$ cat config.mk
export PLATFORM = ihp-sg13g2
export DESIGN_NAME = dm_arbiter
export DESIGN_NICKNAME = d
export VERILOG_FILES = /design/src/rtl/dm_arbiter.sv
export SDC_FILE = /design/constraint.sdc
export NUM_CORES = 1
export LEC_CHECK = 0
export ABC_AREA = 1
export BUFFER_PORTS_ARGS = -buffer_cell sg13g2_buf_4
export CAP_MARGIN = 20
export CORE_MARGIN = 20
export CORE_UTILIZATION = 30
export DETAILED_ROUTE_END_ITERATION = 16
export PLACE_DENSITY = 0.7
export SLEW_MARGIN = 20
export SYNTH_ARGS = -nofsm -noshare
export SYNTH_HDL_FRONTEND = slang
export SYNTH_SLANG_ARGS = --single-unit
$ cat constraint.sdc
create_clock -name clk -period 1.7 [get_ports clk]
set_clock_uncertainty 0.1 [all_clocks]
set_input_delay 0.085 -clock clk [delete_from_list [all_inputs] [get_ports clk]]
set_output_delay 0.085 -clock clk [all_outputs]
set_load 0.1 [all_outputs]
$ cat src/rtl/dm_arbiter.sv
// Data-memory arbiter between the rv32i core and a debug/loader master.
// Optional `DM_ARB_STATS_EN adds a saturating conflict_cnt output.
module dm_arbiter #(
   parameter int AW       = 5,
   parameter int DW       = 32,
   parameter int MAX_WAIT = 4
) (
   input  logic          clk,
   input  logic          reset,
   input  logic          cpu_req,
   input  logic          cpu_we,
   input  logic [AW-1:0] cpu_addr,
   input  logic [DW-1:0] cpu_wd,
   output logic [DW-1:0] cpu_rd,
   output logic          cpu_stall,
   input  logic          dbg_req,
   input  logic          dbg_we,
   input  logic [AW-1:0] dbg_addr,
   input  logic [DW-1:0] dbg_wd,
   input  logic          dbg_lock,
   output logic          dbg_gnt,
   output logic [DW-1:0] dbg_rd,
   output logic          dbg_rvalid,
   output logic [AW-1:0] dm_addr,
   output logic [DW-1:0] dm_wd,
   output logic          dm_we,
   input  logic [DW-1:0] dm_rd
`ifdef DM_ARB_STATS_EN
   ,
   output logic [15:0]   conflict_cnt
`endif
);

   typedef enum logic {IDLE, LOCKED} state_t;

   state_t     state, state_nxt;
   logic       last_dbg;   // 1 when the most recent grant went to the debug master
   logic [3:0] wait_cnt;
   logic       cpu_gnt;
   logic       cpu_force;

   assign cpu_force = cpu_req && (wait_cnt == 4'(MAX_WAIT));

   // Grant decision; nothing is granted while reset is held.
   always_comb begin
      cpu_gnt = 1'b0;
      dbg_gnt = 1'b0;
      if (!reset) begin
         if (cpu_force)                     cpu_gnt = 1'b1;
         else if (state == LOCKED && dbg_req) dbg_gnt = 1'b1;
         else if (cpu_req && dbg_req) begin
            if (last_dbg) cpu_gnt = 1'b1;
            else          dbg_gnt = 1'b1;
         end
         else if (cpu_req)                  cpu_gnt = 1'b1;
         else if (dbg_req)                  dbg_gnt = 1'b1;
      end
   end

   assign cpu_stall = cpu_req && !cpu_gnt && !reset;

   always_comb begin
      state_nxt = state;
      case (state)
         IDLE:    if (dbg_gnt && dbg_lock) state_nxt = LOCKED;
         LOCKED:  if (!dbg_req || (dbg_gnt && !dbg_lock)) state_nxt = IDLE;
         default: state_nxt = IDLE;
      endcase
   end

   always_comb begin
      dm_addr = '0;
      dm_wd   = '0;
      dm_we   = 1'b0;
      cpu_rd  = '0;
      if (cpu_gnt) begin
         dm_addr = cpu_addr;
         dm_wd   = cpu_wd;
         dm_we   = cpu_we;
         cpu_rd  = dm_rd;
      end else if (dbg_gnt) begin
         dm_addr = dbg_addr;
         dm_wd   = dbg_wd;
         dm_we   = dbg_we;
      end
   end

   always_ff @(posedge clk or posedge reset) begin
      if (reset) begin
         state      <= IDLE;
         last_dbg   <= 1'b1;
         wait_cnt   <= '0;
         dbg_rd     <= '0;
         dbg_rvalid <= 1'b0;
      end else begin
         state <= state_nxt;
         if (cpu_gnt || dbg_gnt) last_dbg <= dbg_gnt;
         if (cpu_stall) begin
            if (wait_cnt != 4'(MAX_WAIT)) wait_cnt <= wait_cnt + 4'd1;
         end else begin
            wait_cnt <= '0;
         end
         dbg_rvalid <= dbg_gnt && !dbg_we;
         if (dbg_gnt && !dbg_we) dbg_rd <= dm_rd;
      end
   end

`ifdef DM_ARB_STATS_EN
   always_ff @(posedge clk or posedge reset) begin
      if (reset)                                          conflict_cnt <= '0;
      else if (cpu_req && dbg_req && conflict_cnt != 16'hFFFF) conflict_cnt <= conflict_cnt + 16'd1;
   end
`endif

endmodule
# == Word level (Yosys, flattened, before mapping) ==
# Index checks and enable logic that the tools add are counted.
# totals
register_bits,39
output_inout_bits,105
wordCells,50
# classes
n_addsub,1
eq_ne,3
n_mux,25
bitwise_logic,1
reduce_logical,15
# ops
op,count
2-to-1 mux 32 bit,3
2-to-1 mux 1 bit,17
2-to-1 mux 5 bit,2
logical AND 1 bit,8
2-to-1 mux 4 bit,2
logical NOT 1 bit,5
adder 4 x 1 -> 4 bit (second input constant),1
equality test 4 x 3 -> 1 bit (second input constant),1
!= test 4 x 3 -> 1 bit (second input constant),1
logical OR 1 bit,2
!= test 2 x 1 -> 1 bit (second input constant),1
one-hot mux 1 bit (2 select lines),1
NOT 1 bit,1

# == Depth between registers and ports, before layout ==
# Gate-level depths: netlist of run 1.
# depth
depth_word,10
ltp_mapped,10

# == Worst setup path before layout of run 1 ==
# OpenSTA, ideal clock, no wires.
# synth_path
path_kind,in2out
startpoint,input reset
endpoint,output dm_addr[0]
arrival_time_ps,1412
required_time_ps,1515
setup_slack_ps,103
cell_stages,4
path_buffers,1
path_cell_list,inv_1 > buf_1 > nand3_1 > nand2_1
# synth_via
elab_chain_cells,3
elab_cells_between_ends,4
classes_between,4 x mux
# synth_rtl
item,line_no,rtl
start: declaration,9,"input logic reset,"
2-to-1 mux 1 bit,48,if (!reset) begin
2-to-1 mux 5 bit,81,end else if (dbg_gnt) begin
2-to-1 mux 5 bit *,76,if (cpu_gnt) begin
end: declaration,24,"output logic [AW-1:0] dm_addr,"
# Mark *: on every way between the ends. The rest lies on a longest branch, timed or not.

# == Worst setup path after layout of run 1 ==
# layout_path
startpoint,register wait_cnt[2]
endpoint,output dm_wd[5]
# layout_via
elab_chain_cells,6
elab_cells_between_ends,8
classes_between,1 x eq/ne; 6 x mux; 1 x reduce/logical
# layout_rtl
item,line_no,rtl
start: declaration,38,logic [3:0] wait_cnt;
start signal: assignment,99,if (wait_cnt != 4'(MAX_WAIT)) wait_cnt <= wait_cnt + 4'd1;
equality test 4 x 3 -> 1 bit *,42,assign cpu_force = cpu_req && (wait_cnt == 4'(MAX_WAIT));
logical AND 1 bit *,42,
2-to-1 mux 1 bit,49,if (cpu_force) cpu_gnt = 1'b1;
2-to-1 mux 1 bit,48,
2-to-1 mux 32 bit,81,
2-to-1 mux 32 bit *,76,
end: declaration,25,"output logic [DW-1:0] dm_wd,"
# Marked as above.

==> results of run 1 <==
metal layers:
layer   wire length [um]  global-route usage (%)  up-vias
Metal5                 0                       0        -
Metal4               109                       0        0
Metal3              9080                    15.6       20
Metal2              8390                    19.0     1429
Metal1                 -                       -     1747
Yosys cell counts, types with 3 or more instances:
library cell	count
dfrbpq_1	39
buf_1	12
buf_8	9
nor2_1	9
nor2b_2	30
buf_2	4
nand2_2	3
nand2_1	145
buf_4	5
inv_1	8
nor2b_1	4
nand4_1	33
nand3_1	40
placed cells by master, fill, tap and decap left out, drive strengths merged:
cell | Yosys | routed
a21oi | 1 | 1
buf | 30 | 280
dfrbpq | 39 | 39
dlygate4sd3 | 0 | 35
inv | 10 | 11
nand2 | 148 | 148
nand3 | 40 | 40
nand4 | 33 | 33
nor2 | 10 | 10
nor2b | 34 | 34
nor3 | 1 | 1
o21ai | 1 | 1
xor2 | 2 | 2
cell families (layout without fill, tap and decap cells):
group                     after synthesis  count (layout)  synth area share, %
DFF                                    39              39                 40.3
AOI/OAI and AO/OA                       2               2                0.383
xor gates and xnor gates                2               2                0.612
and+or+nand+nor                       266             266                 48.9
buffers and inverters                  40             326                 9.84
power by group through the flow:
stage,Sequential [mW],Clock (mW),Combinational [mW]
6_report,1.53,0.399,1.97
5_1_grt,1.55,0.440,2.05
4_1_cts,1.54,0.408,1.96
3_5_place_dp,1.55,0,1.90
3_3_place_gp,1.54,0,1.89
2_1_floorplan,2.11,0,0.745
critical path: stages (launching register included):
cell,delay (ps)
dfrbpq_1,210
nand2_1,60
nor2_1,80
nand2_2,80
nand2_2,80
buf_4,120
buf_1,160
nand3_1,130
nand2_1,70
buf_4,170
worst paths after layout:
kind | cells past startpoint | slack, ps | from | end
setup reg to reg | 8 | 300 | wait_cnt[2] | dbg_rd[7]
hold / removal | 4 | 40 | dbg_we | dbg_rd[31]
max in group asynchronous | 5 | 720 | reset | dbg_rd[10]
hold reg to reg | 1 | 180 | wait_cnt[0] | wait_cnt[0]
min in group asynchronous | 3 | 250 | reset | state
setup / recovery | 9 | 140 | wait_cnt[2] | dm_wd[5]
sequential cells by signal, indices dropped and copies added (netlist names):
| signal | count |
|---|---|
| dbg_rd | 32 |
| state | 1 |
| wait_cnt | 4 |
| dbg_rvalid | 1 |
| last_dbg | 1 |
layout make-up:
cell class                      count  share of cell area (%)
Timing Repair Buffer              306                    48.4
Multi-Input combinational cell    270                    27.3
Sequential cell                    39                    22.1
Clock buffer                        9                    1.51
Inverter                           10                   0.670
Clock inverter                      1                  0.0628
per-stage QoR:
step           util [%]  cell area [sq um]
3_5_place_dp       51.8               7860
5_1_grt            57.2               8660
6_report           57.2               8660
3_3_place_gp       51.8               7850
2_1_floorplan         -               4740
4_1_cts            56.5               8560
timing repair:
| item | in CTS | in global routing |
|---|---|---|
| resized for setup | 0 | 12 |
| hold buffers | 35 | 0 |
| setup buffers | 0 | 3 |
| endpoints found under the hold margin | 36 | 0 |
| setup endpoints to repair | 0 | 40 |
==> results.py, run 1 <==
metrics = {
    "run_status": {
        "outcome": "completed",
    },
    "power_and_ir_drop": {
        "p_per_area_nw_per_um2": 451,
        "p_comb_share_pct": 50.5,
        "clock_power_share_pct": 10.2,
        "peakVddDrop_mv": 7.55,
        "p_seq_share_pct": 39.3,
        "finalPower_mw": 3.91,
        "p_leak_nw": 498,
        "p_sw_mw": 1.63,
        "p_sw_share_pct": 41.7,
        "p_int_mw": 2.28,
    },
    "placed_design": {
        "hpwl_um": 14700,
        "numPortBuffers": 217,
        "place_worst_setup_slack_ps": 267,
        "gp_congestion": 0.664,
        "dp_cells": 587,
    },
    "worst_setup_path": {
        "arrival_ps": 1380,
        "timing.critical_path.to_type": "output pin",
        "start_kind": "flop",
        "critPathMaxFanout": 8,
        "required_ps": 1510,
        "critPathKind": "flop to output pin",
    },
    "die": {
        "die_h_um": 166,
        "dieArea_sq_um": 27500,
        "start_util_pct": 31.3,
        "die_x_um": 166,
        "design.core.area_sq_um": 15200,
        "row_count": 32,
        "n_tap_cell": 0,
        "ioPinCount": 218,
    },
    "grt": {
        "grt_usage_pct": 8.58,
        "grt-ovfl-total": 0,
        "grt_pass1_vias": 3538,
        "grt_start_max_net_pins": 9,
        "grt_pass1_wl_um": 26300,
        "antenna_found_initial": 0,
    },
    "finish": {
        "seqCellArea_sq_um": 1910,
        "fin_cells": 635,
        "multi_input_area_sq_um": 2370,
        "fillers": 818,
        "areaGrowthSynthToFinish_pct": 82.7,
        "final_layout_size_suffix_gt1_share_pct": 42.4,
        "finalNetCount": 749,
        "n_antenna_cell": 0,
    },
    "timing": {
        "hold_viol": 0,
        "relSlewSlack_pct": 87.3,
        "max_freq_mhz": 640,
        "fanout_violations": 0,
        "fin_crit_ps": 1560,
        "finalMaxSlewViolations": 0,
        "hold-worst-slack_ps": 41.2,
        "worstMarginPinSlew_ps": 318,
        "fin_ws_ps": 137,
        "setup_tns_ps": 0,
        "grt_setup_unrepaired": "no",
        "finalCritPeriodShare_pct": 91.9,
        "setup_viol": 0,
    },
    "clock_network": {
        "cts_buffer_depth": 2,
        "numCtsBuffers": 9,
        "clock_latency_ps": 230,
        "cts.clk_slew.worst_paths_ps": 40,
        "root_buffer": "buf_4",
        "clock-sinks": 39,
        "cts_tree": "built",
        "htreeDepth": 3,
    },
    "logic_synthesis": {
        "ys.flop_type": "dfrbpq_1",
        "synth_cells": 349,
        "synth_area_leaders": "dfrbpq_1 40%, nand2_1 22%, nor2b_2 8.0%",
        "syn_nets": 462,
        "syn_area_sq_um": 4740,
        "yosysTopAreaCellShare_pct": 40.3,
        "ys_warn_count": 1,
        "synth_area_per_cell_sq_um": 13.6,
        "ys_types": 19,
        "ys_ff_latch": 39,
        "yosysSeqAreaShare_pct": 40.3,
        "synth_area_leader_cell": "dfrbpq_1",
    },
    "drt": {
        "first_pass_iters": 4,
        "drtAntennaViolNets": 0,
        "wl_per_cell_um": 27.7,
        "vias": 3196,
        "drt-total-wl_um": 17600,
        "drcViolationCount": 0,
        "avgViaCountPerCell": 5.03,
        "drt_iter0_drc": 147,
    },
    "worst_hold_path": {
        "min_path_type": "input port to flop",
    },
    "run": {
        "cap_violations": 0,
    },
}
Power figures use the tool's default switching activity.
==> run 2: changes to the inputs <==
--- a/config.mk
+++ b/config.mk
@@ -5,13 +5,12 @@
 export SDC_FILE = /design/constraint.sdc
 export NUM_CORES = 1
 export LEC_CHECK = 0
-export ABC_AREA = 1
 export BUFFER_PORTS_ARGS = -buffer_cell sg13g2_buf_4
 export CAP_MARGIN = 20
 export CORE_MARGIN = 20
 export CORE_UTILIZATION = 30
 export DETAILED_ROUTE_END_ITERATION = 16
-export PLACE_DENSITY = 0.7
+export PLACE_DENSITY = 0.71
 export SLEW_MARGIN = 20
 export SYNTH_ARGS = -nofsm -noshare
 export SYNTH_HDL_FRONTEND = slang
==> run 2 against run 1 <==
  * Critical path depth decreased by 2
  * Sequential share of layout area increased by 0.73 points
  * Maximum frequency decreased by 2.3%
  * Synthesized cell count decreased by 20%
  * Design area decreased by 3.2%
  * Power decreased by 2.5%
  * Highest routed layer is now Metal5
  * First-iteration DRC count increased by 0.68%
  * Area after synthesis decreased by 3.4%
==> results.py, run 2 <==
metrics = {
    "logic_synthesis": {
        "synth_area_leaders": "dfrbpq_1 42%, mux2_1 13%, nand4_1 9.3%",
        "ys_warn_count": 1,
        "syn_area_sq_um": 4580,
        "synth_comb_area_leader": "simple AND/OR/NAND/NOR gates",
        "synth_area_per_cell_sq_um": 16.4,
        "ys_types": 25,
        "synth_cells": 280,
        "synth_area_leader_cell": "dfrbpq_1",
        "synth-simple-area-share_pct": 24.8,
        "synth-compound-area-share_pct": 9.59,
        "synth-xor-area-share_pct": 0.951,
        "muxShareOfSynthArea_pct": 12.7,
        "synth_common_cells": "43 x o21ai_1, 39 x dfrbpq_1, 39 x nand2_1, 39 x nand4_1, 33 x and2_1",
        "syn_nets": 393,
        "post-synth-top-count-cell": "o21ai_1",
        "yosysSeqAreaShare_pct": 41.7,
        "ys_ff_latch": 39,
        "ys.flop_type": "dfrbpq_1",
        "yosysTopAreaCellShare_pct": 41.7,
    },
    "clock_network": {
        "clock-sinks": 39,
        "clock_latency_ps": 220,
        "root_buffer": "buf_4",
        "numCtsBuffers": 9,
        "cts_tree": "built",
        "cts.clk_slew.worst_paths_ps": 40,
        "htreeDepth": 3,
        "cts_buffer_depth": 2,
    },
    "timing": {
        "worstMarginPinSlew_ps": 245,
        "grt_setup_unrepaired": "no",
        "fin_ws_ps": 100,
        "finalCritPeriodShare_pct": 94.1,
        "relSlewSlack_pct": 90.2,
        "setup_tns_ps": 0,
        "fanout_violations": 0,
        "finalMaxSlewViolations": 0,
        "hold_viol": 0,
        "fin_crit_ps": 1600,
        "setup_viol": 0,
        "max_freq_mhz": 625,
    },
    "grt": {
        "grt_usage_pct": 8.40,
        "grt-ovfl-total": 0,
        "grt_pass1_wl_um": 24700,
        "grt_pass1_vias": 3246,
        "antenna_found_initial": 0,
        "grt_start_max_net_pins": 9,
    },
    "finish": {
        "fin_cells": 560,
        "areaGrowthSynthToFinish_pct": 83.1,
        "final_cell_mix": "224 x buf_4, 43 x o21ai_1, 39 x nand2_1, 39 x nand4_1, 39 x dfrbpq_1",
        "top_register": "dbg_rd",
        "n_antenna_cell": 0,
        "largest_register_ffs": 32,
        "finalNetCount": 674,
        "largestRegisters": "dbg_rd x32, wait_cnt x4",
        "final_layout_size_suffix_gt1_share_pct": 43.6,
        "final_common_cell": "buf_4",
        "utilization_pct": 58.0,
        "fillers": 736,
    },
    "worst_setup_path": {
        "crit_path_cell_trace": "nor2b_2 > a21o_1 > buf_2 > buf_2 > nand4_1 > o21ai_1 > buf_4",
        "reg2reg_depth": 6,
        "reg2reg_slack_ps": 280,
        "cpMostUsedCell": "buf_2",
        "timing.critical_path.to_type": "output pin",
        "critPathTopFamily": "buffers and inverters",
        "start_kind": "flop",
        "critPathMaxFanout": 8,
        "arrival_ps": 1410,
        "critPathKind": "flop to output pin",
        "reg2reg_to": "dbg_rd[27]",
        "cp_num_cells": 7,
        "crit_path_top_delay_cell": "dfrbpq_1",
        "max_stage_delay_ps": 210,
        "reg2reg_from": "wait_cnt[2]",
        "cp_num_buf_inv": 3,
        "required_ps": 1510,
    },
    "drt": {
        "drcViolationCount": 0,
        "vias": 3085,
        "first_pass_iters": 5,
        "drt_iter0_drc": 148,
        "wl_per_cell_um": 31.1,
        "drtAntennaViolNets": 0,
        "drt-total-wl_um": 17400,
        "avgViaCountPerCell": 5.51,
    },
    "power_and_ir_drop": {
        "p_leak_nw": 475,
        "finalPower_mw": 3.81,
        "p_comb_share_pct": 49.4,
        "clock_power_share_pct": 10.2,
        "p_sw_mw": 1.54,
        "p_int_mw": 2.27,
        "p_per_area_nw_per_um2": 454,
        "p_seq_share_pct": 40.4,
        "p_sw_share_pct": 40.4,
        "peakVddDrop_mv": 7.65,
    },
    "worst_hold_path": {
        "min_delay_path_depth": 4,
        "hold_end": "wait_cnt[0]",
        "hp-start": "cpu_req",
        "min_path_type": "input port to flop",
    },
    "die": {
        "start_util_pct": 31.7,
        "row_count": 31,
        "dieArea_sq_um": 26700,
        "ioPinCount": 218,
        "die_x_um": 164,
        "die_h_um": 164,
        "design.core.area_sq_um": 14500,
        "n_tap_cell": 0,
    },
    "run_status": {
        "outcome": "completed",
    },
    "placed_design": {
        "hpwl_um": 14000,
        "place_worst_setup_slack_ps": 234,
        "gp_congestion": 0.635,
        "dp_cells": 515,
        "numPortBuffers": 217,
    },
    "run": {
        "cap_violations": 0,
    },
}
==> run 2: changes by cell type in the layout (fill, tap and decap cells not counted), sizes merged, moves of 2 or more <==
cell	previous run	this run
a21o	0	2
and3	0	2
buf	280	274
o21ai	1	43
nor2b	34	2
nand2	148	39
nand3	40	1
nand4	33	39
inv	11	6
nor2	10	7
and2	0	33
mux2	0	32
==> run 2: per-stage QoR <==
step | area, sq um | hold WS, ps
2_1_floorplan | 4580 | 64.4
3_3_place_gp | 7640 | 145
3_5_place_dp | 7640 | 148
4_1_cts | 8330 | 49.2
5_1_grt | 8380 | 57.4
6_report | 8380 | 60.9
==> run 2: final cells by class <==
cell class	count	area (sq um)	area share, %
clock buffers	9	131	1.56
clock inverters	1	5.44	0.0649
inverters	5	27.2	0.325
multi-input cells	207	2200	26.2
flip-flops and latches	39	1910	22.8
repair buffers	299	4110	49.0
==> run 2: logic make-up after synthesis <==
logic type | after synthesis
and+or+nand+nor | 125
AOI/OAI and AO/OA | 47
buffers and inverters | 34
DFF | 39
xor gates and xnor gates | 3
muxes | 32
==> run 2: worst max path at each step <==
stage	startpoint	to
after floorplan	wait_cnt[0]	dm_addr[0]
after global placement	wait_cnt[0]	dm_wd[25]
after detailed placement	wait_cnt[2]	dm_wd[3]
after CTS	wait_cnt[2]	dm_wd[22]
after global routing	wait_cnt[2]	dm_wd[2]
final	wait_cnt[2]	dm_wd[17]
==> run 2: repair_timing <==
item,CTS,global route
setup buffers,0,1
pin swaps,0,1
endpoints found under the hold margin,33,0
endpoints found under the setup margin,17,43
gates resized for setup,3,11
gates cloned,0,0
hold buffers,34,0
==> run 2: worst register-to-register path: cells and delay by family, from the launching register on <==
kind	cells	stage delay [ps]
compound gates	2	300
buf+inv	2	360
flops	1	210
mux	1	190
simple gates	1	140
==> run 2: power groups by stage <==
stage / Clock (mW) / Sequential (mW) / Combinational (mW)
CTS: 0.398 / 1.54 / 1.87
global route: 0.435 / 1.55 / 1.95
floorplan: 0 / 2.17 / 0.621
finish: 0.388 / 1.54 / 1.88
detailed placement: 0 / 1.55 / 1.81
global placement: 0 / 1.55 / 1.81
==> run 2: routing by layer <==
metal | wire length, um | vias to the layer above | track usage (%)
Metal1 | - | 1586 | -
Metal2 | 8790 | 1449 | 20.4
Metal3 | 8250 | 48 | 13.9
Metal4 | 353 | 2 | 0
Metal5 | 3 | - | 0
==> run 3: changes to the inputs <==
==> constraint.sdc (replaced) <==
create_clock -name clk -period 1.7 [get_ports clk]
set_clock_uncertainty 0.1 [all_clocks]
set_input_delay 0.17 -clock clk [delete_from_list [all_inputs] [get_ports clk]]
set_output_delay 0.17 -clock clk [all_outputs]
set_load 0.1 [all_outputs]
==> run 3 against run 2 <==
  * Setup slack worse by 59 ps
  * Flip-flop and latch count stayed put
  * Routed wire length is 4.2% lower
  * Core utilization is 1.9 points lower
  * Die area stayed put
  * Largest cell class unchanged
  * Largest power group unchanged
==> results.py, run 3 (same netlist as run 2, synthesis figures left out) <==
metrics = {
    "run_status": {
        "outcome": "completed",
    },
    "finish": {
        "fin_cells": 537,
        "areaGrowthSynthToFinish_pct": 77.0,
        "largest_register_ffs": 32,
        "largestRegisters": "dbg_rd x32, wait_cnt x4",
        "seqCellArea_sq_um": 1910,
        "top_register": "dbg_rd",
        "final_layout_size_suffix_gt1_share_pct": 46.0,
        "final_common_cell": "buf_4",
        "final_cell_mix": "211 x buf_4, 44 x buf_1, 43 x o21ai_1, 39 x nand2_1, 39 x nand4_1",
        "finalNetCount": 651,
        "multi_input_area_sq_um": 2200,
        "fillers": 761,
        "n_antenna_cell": 0,
    },
    "grt": {
        "grt-ovfl-total": 0,
        "grt_util_metal2_pct": 19.0,
        "grt_pass1_vias": 3074,
        "grt_usage_pct": 8.00,
        "metal4_usage_pct": 0,
        "grt.busiest_layer": "Metal2",
        "metal3_usage_pct": 13.6,
        "grt_pass1_wl_um": 23500,
        "grt_start_max_net_pins": 9,
        "antenna_found_initial": 0,
    },
    "timing": {
        "max_freq_mhz": 603,
        "setup_viol": 0,
        "worstMarginPinSlew_ps": 237,
        "fin_crit_ps": 1660,
        "relSlewSlack_pct": 90.6,
        "finalMaxSlewViolations": 0,
        "fin_ws_ps": 41.1,
        "finalCritPeriodShare_pct": 97.6,
        "hold_viol": 0,
        "fanout_violations": 0,
        "hold-worst-slack_ps": 19.1,
    },
    "drt": {
        "drt_iter0_drc": 143,
        "wl_per_cell_um": 31.0,
        "avgViaCountPerCell": 5.53,
        "vias": 2971,
        "drt-total-wl_um": 16700,
        "drtAntennaViolNets": 0,
        "first_pass_iters": 4,
        "drcViolationCount": 0,
    },
    "die": {
        "dieArea_sq_um": 26700,
        "die_x_um": 164,
        "start_util_pct": 31.7,
        "n_tap_cell": 0,
        "die_h_um": 164,
        "ioPinCount": 218,
        "row_count": 31,
        "design.core.area_sq_um": 14500,
    },
    "run": {
        "cap_violations": 0,
    },
    "clock_network": {
        "root_buffer": "buf_4",
        "cts_tree": "built",
        "cts_buffer_depth": 2,
        "clock-sinks": 39,
        "numCtsBuffers": 9,
        "clock_latency_ps": 220,
        "cts.clk_slew.worst_paths_ps": 40,
        "htreeDepth": 3,
    },
    "worst_setup_path": {
        "start_kind": "flop",
        "critPathKind": "flop to output pin",
        "required_ps": 1430,
        "arrival_ps": 1390,
        "reg2reg_from": "wait_cnt[2]",
        "timing.critical_path.to_type": "output pin",
        "critPathMaxFanout": 8,
        "reg2reg_depth": 7,
        "reg2reg_to": "dbg_rd[27]",
        "reg2reg_slack_ps": 260,
    },
    "power_and_ir_drop": {
        "clock_power_share_pct": 10.4,
        "peakVddDrop_mv": 10.0,
        "p_per_area_nw_per_um2": 471,
        "p_int_mw": 2.27,
        "p_leak_nw": 487,
        "p_comb_share_pct": 49.3,
        "p_seq_share_pct": 40.3,
        "finalPower_mw": 3.82,
        "p_sw_share_pct": 40.5,
        "p_sw_mw": 1.55,
    },
    "worst_hold_path": {
        "hp-start": "dbg_req",
        "min_delay_path_depth": 3,
        "min_path_type": "input port to flop",
        "hold_end": "state",
    },
    "placed_design": {
        "gp_congestion": 0.637,
        "place_worst_setup_slack_ps": 149,
        "dp_cells": 518,
        "hpwl_um": 14300,
        "numPortBuffers": 217,
    },
}
## run 3: how the worst max path moves through the flow
stage                      startpoint    endpoint  slack [ps]  cells past startpoint
after detailed placement  wait_cnt[2]    dm_wd[2]         150                      8
after floorplan           wait_cnt[0]  dm_addr[0]           2                      6
after global placement    wait_cnt[2]    dm_wd[2]         210                      8
after global routing      wait_cnt[2]    dm_wd[3]         -60                      7
after CTS                 wait_cnt[2]    dm_wd[2]          20                      8
final                     wait_cnt[2]    dm_wd[3]          40                      7
## run 3: power groups by stage
stage,Clock [mW],Sequential (mW),Combinational (mW)
2_1_floorplan,0,2.17,0.621
3_3_place_gp,0,1.54,1.81
3_5_place_dp,0,1.55,1.82
4_1_cts,0.404,1.54,1.85
5_1_grt,0.438,1.55,1.94
6_report,0.397,1.54,1.88
## run 3: what timing repair did
action	in CTS	in global routing
gates cloned	0	0
pin swaps	0	9
resized for setup	16	24
setup buffers	0	10
endpoints found under the setup margin	39	55
hold buffers	0	0
## run 3: metal layers
metal | share of wire [%] | wire length [um] | up-vias
Metal1 | - | - | 1535
Metal2 | 50 | 8320 | 1385
Metal3 | 49 | 8110 | 51
Metal4 | 1.4 | 233 | 0
Metal5 | 0 | 0 | -
## run 3: cell type report
cell class | count | share of cell area [%]
Timing Repair Buffer | 276 | 47.2
Clock inverter | 1 | 0.0672
Clock buffer | 9 | 1.61
Inverter | 5 | 0.336
Sequential cell | 39 | 23.6
Multi-Input combinational cell | 207 | 27.1
## run 3: worst max-delay path, stage by stage, from the launching register on
cell	delay, ps
dfrbpq_2	200
nor2b_2	130
a21oi_2	120
o21ai_1	170
buf_2	140
buf_2	130
o21ai_1	130
buf_8	140
## run 3: metrics by stage
stage / area [sq um] / utilization (%) / setup TNS [ps]
3_3_place_gp: 7650 / 53.0 / 0
3_5_place_dp: 7650 / 53.0 / 0
4_1_cts: 7880 / 54.5 / 0
2_1_floorplan: 4580 / - / 0
6_report: 8100 / 56.1 / 0
5_1_grt: 8100 / 56.1 / -842
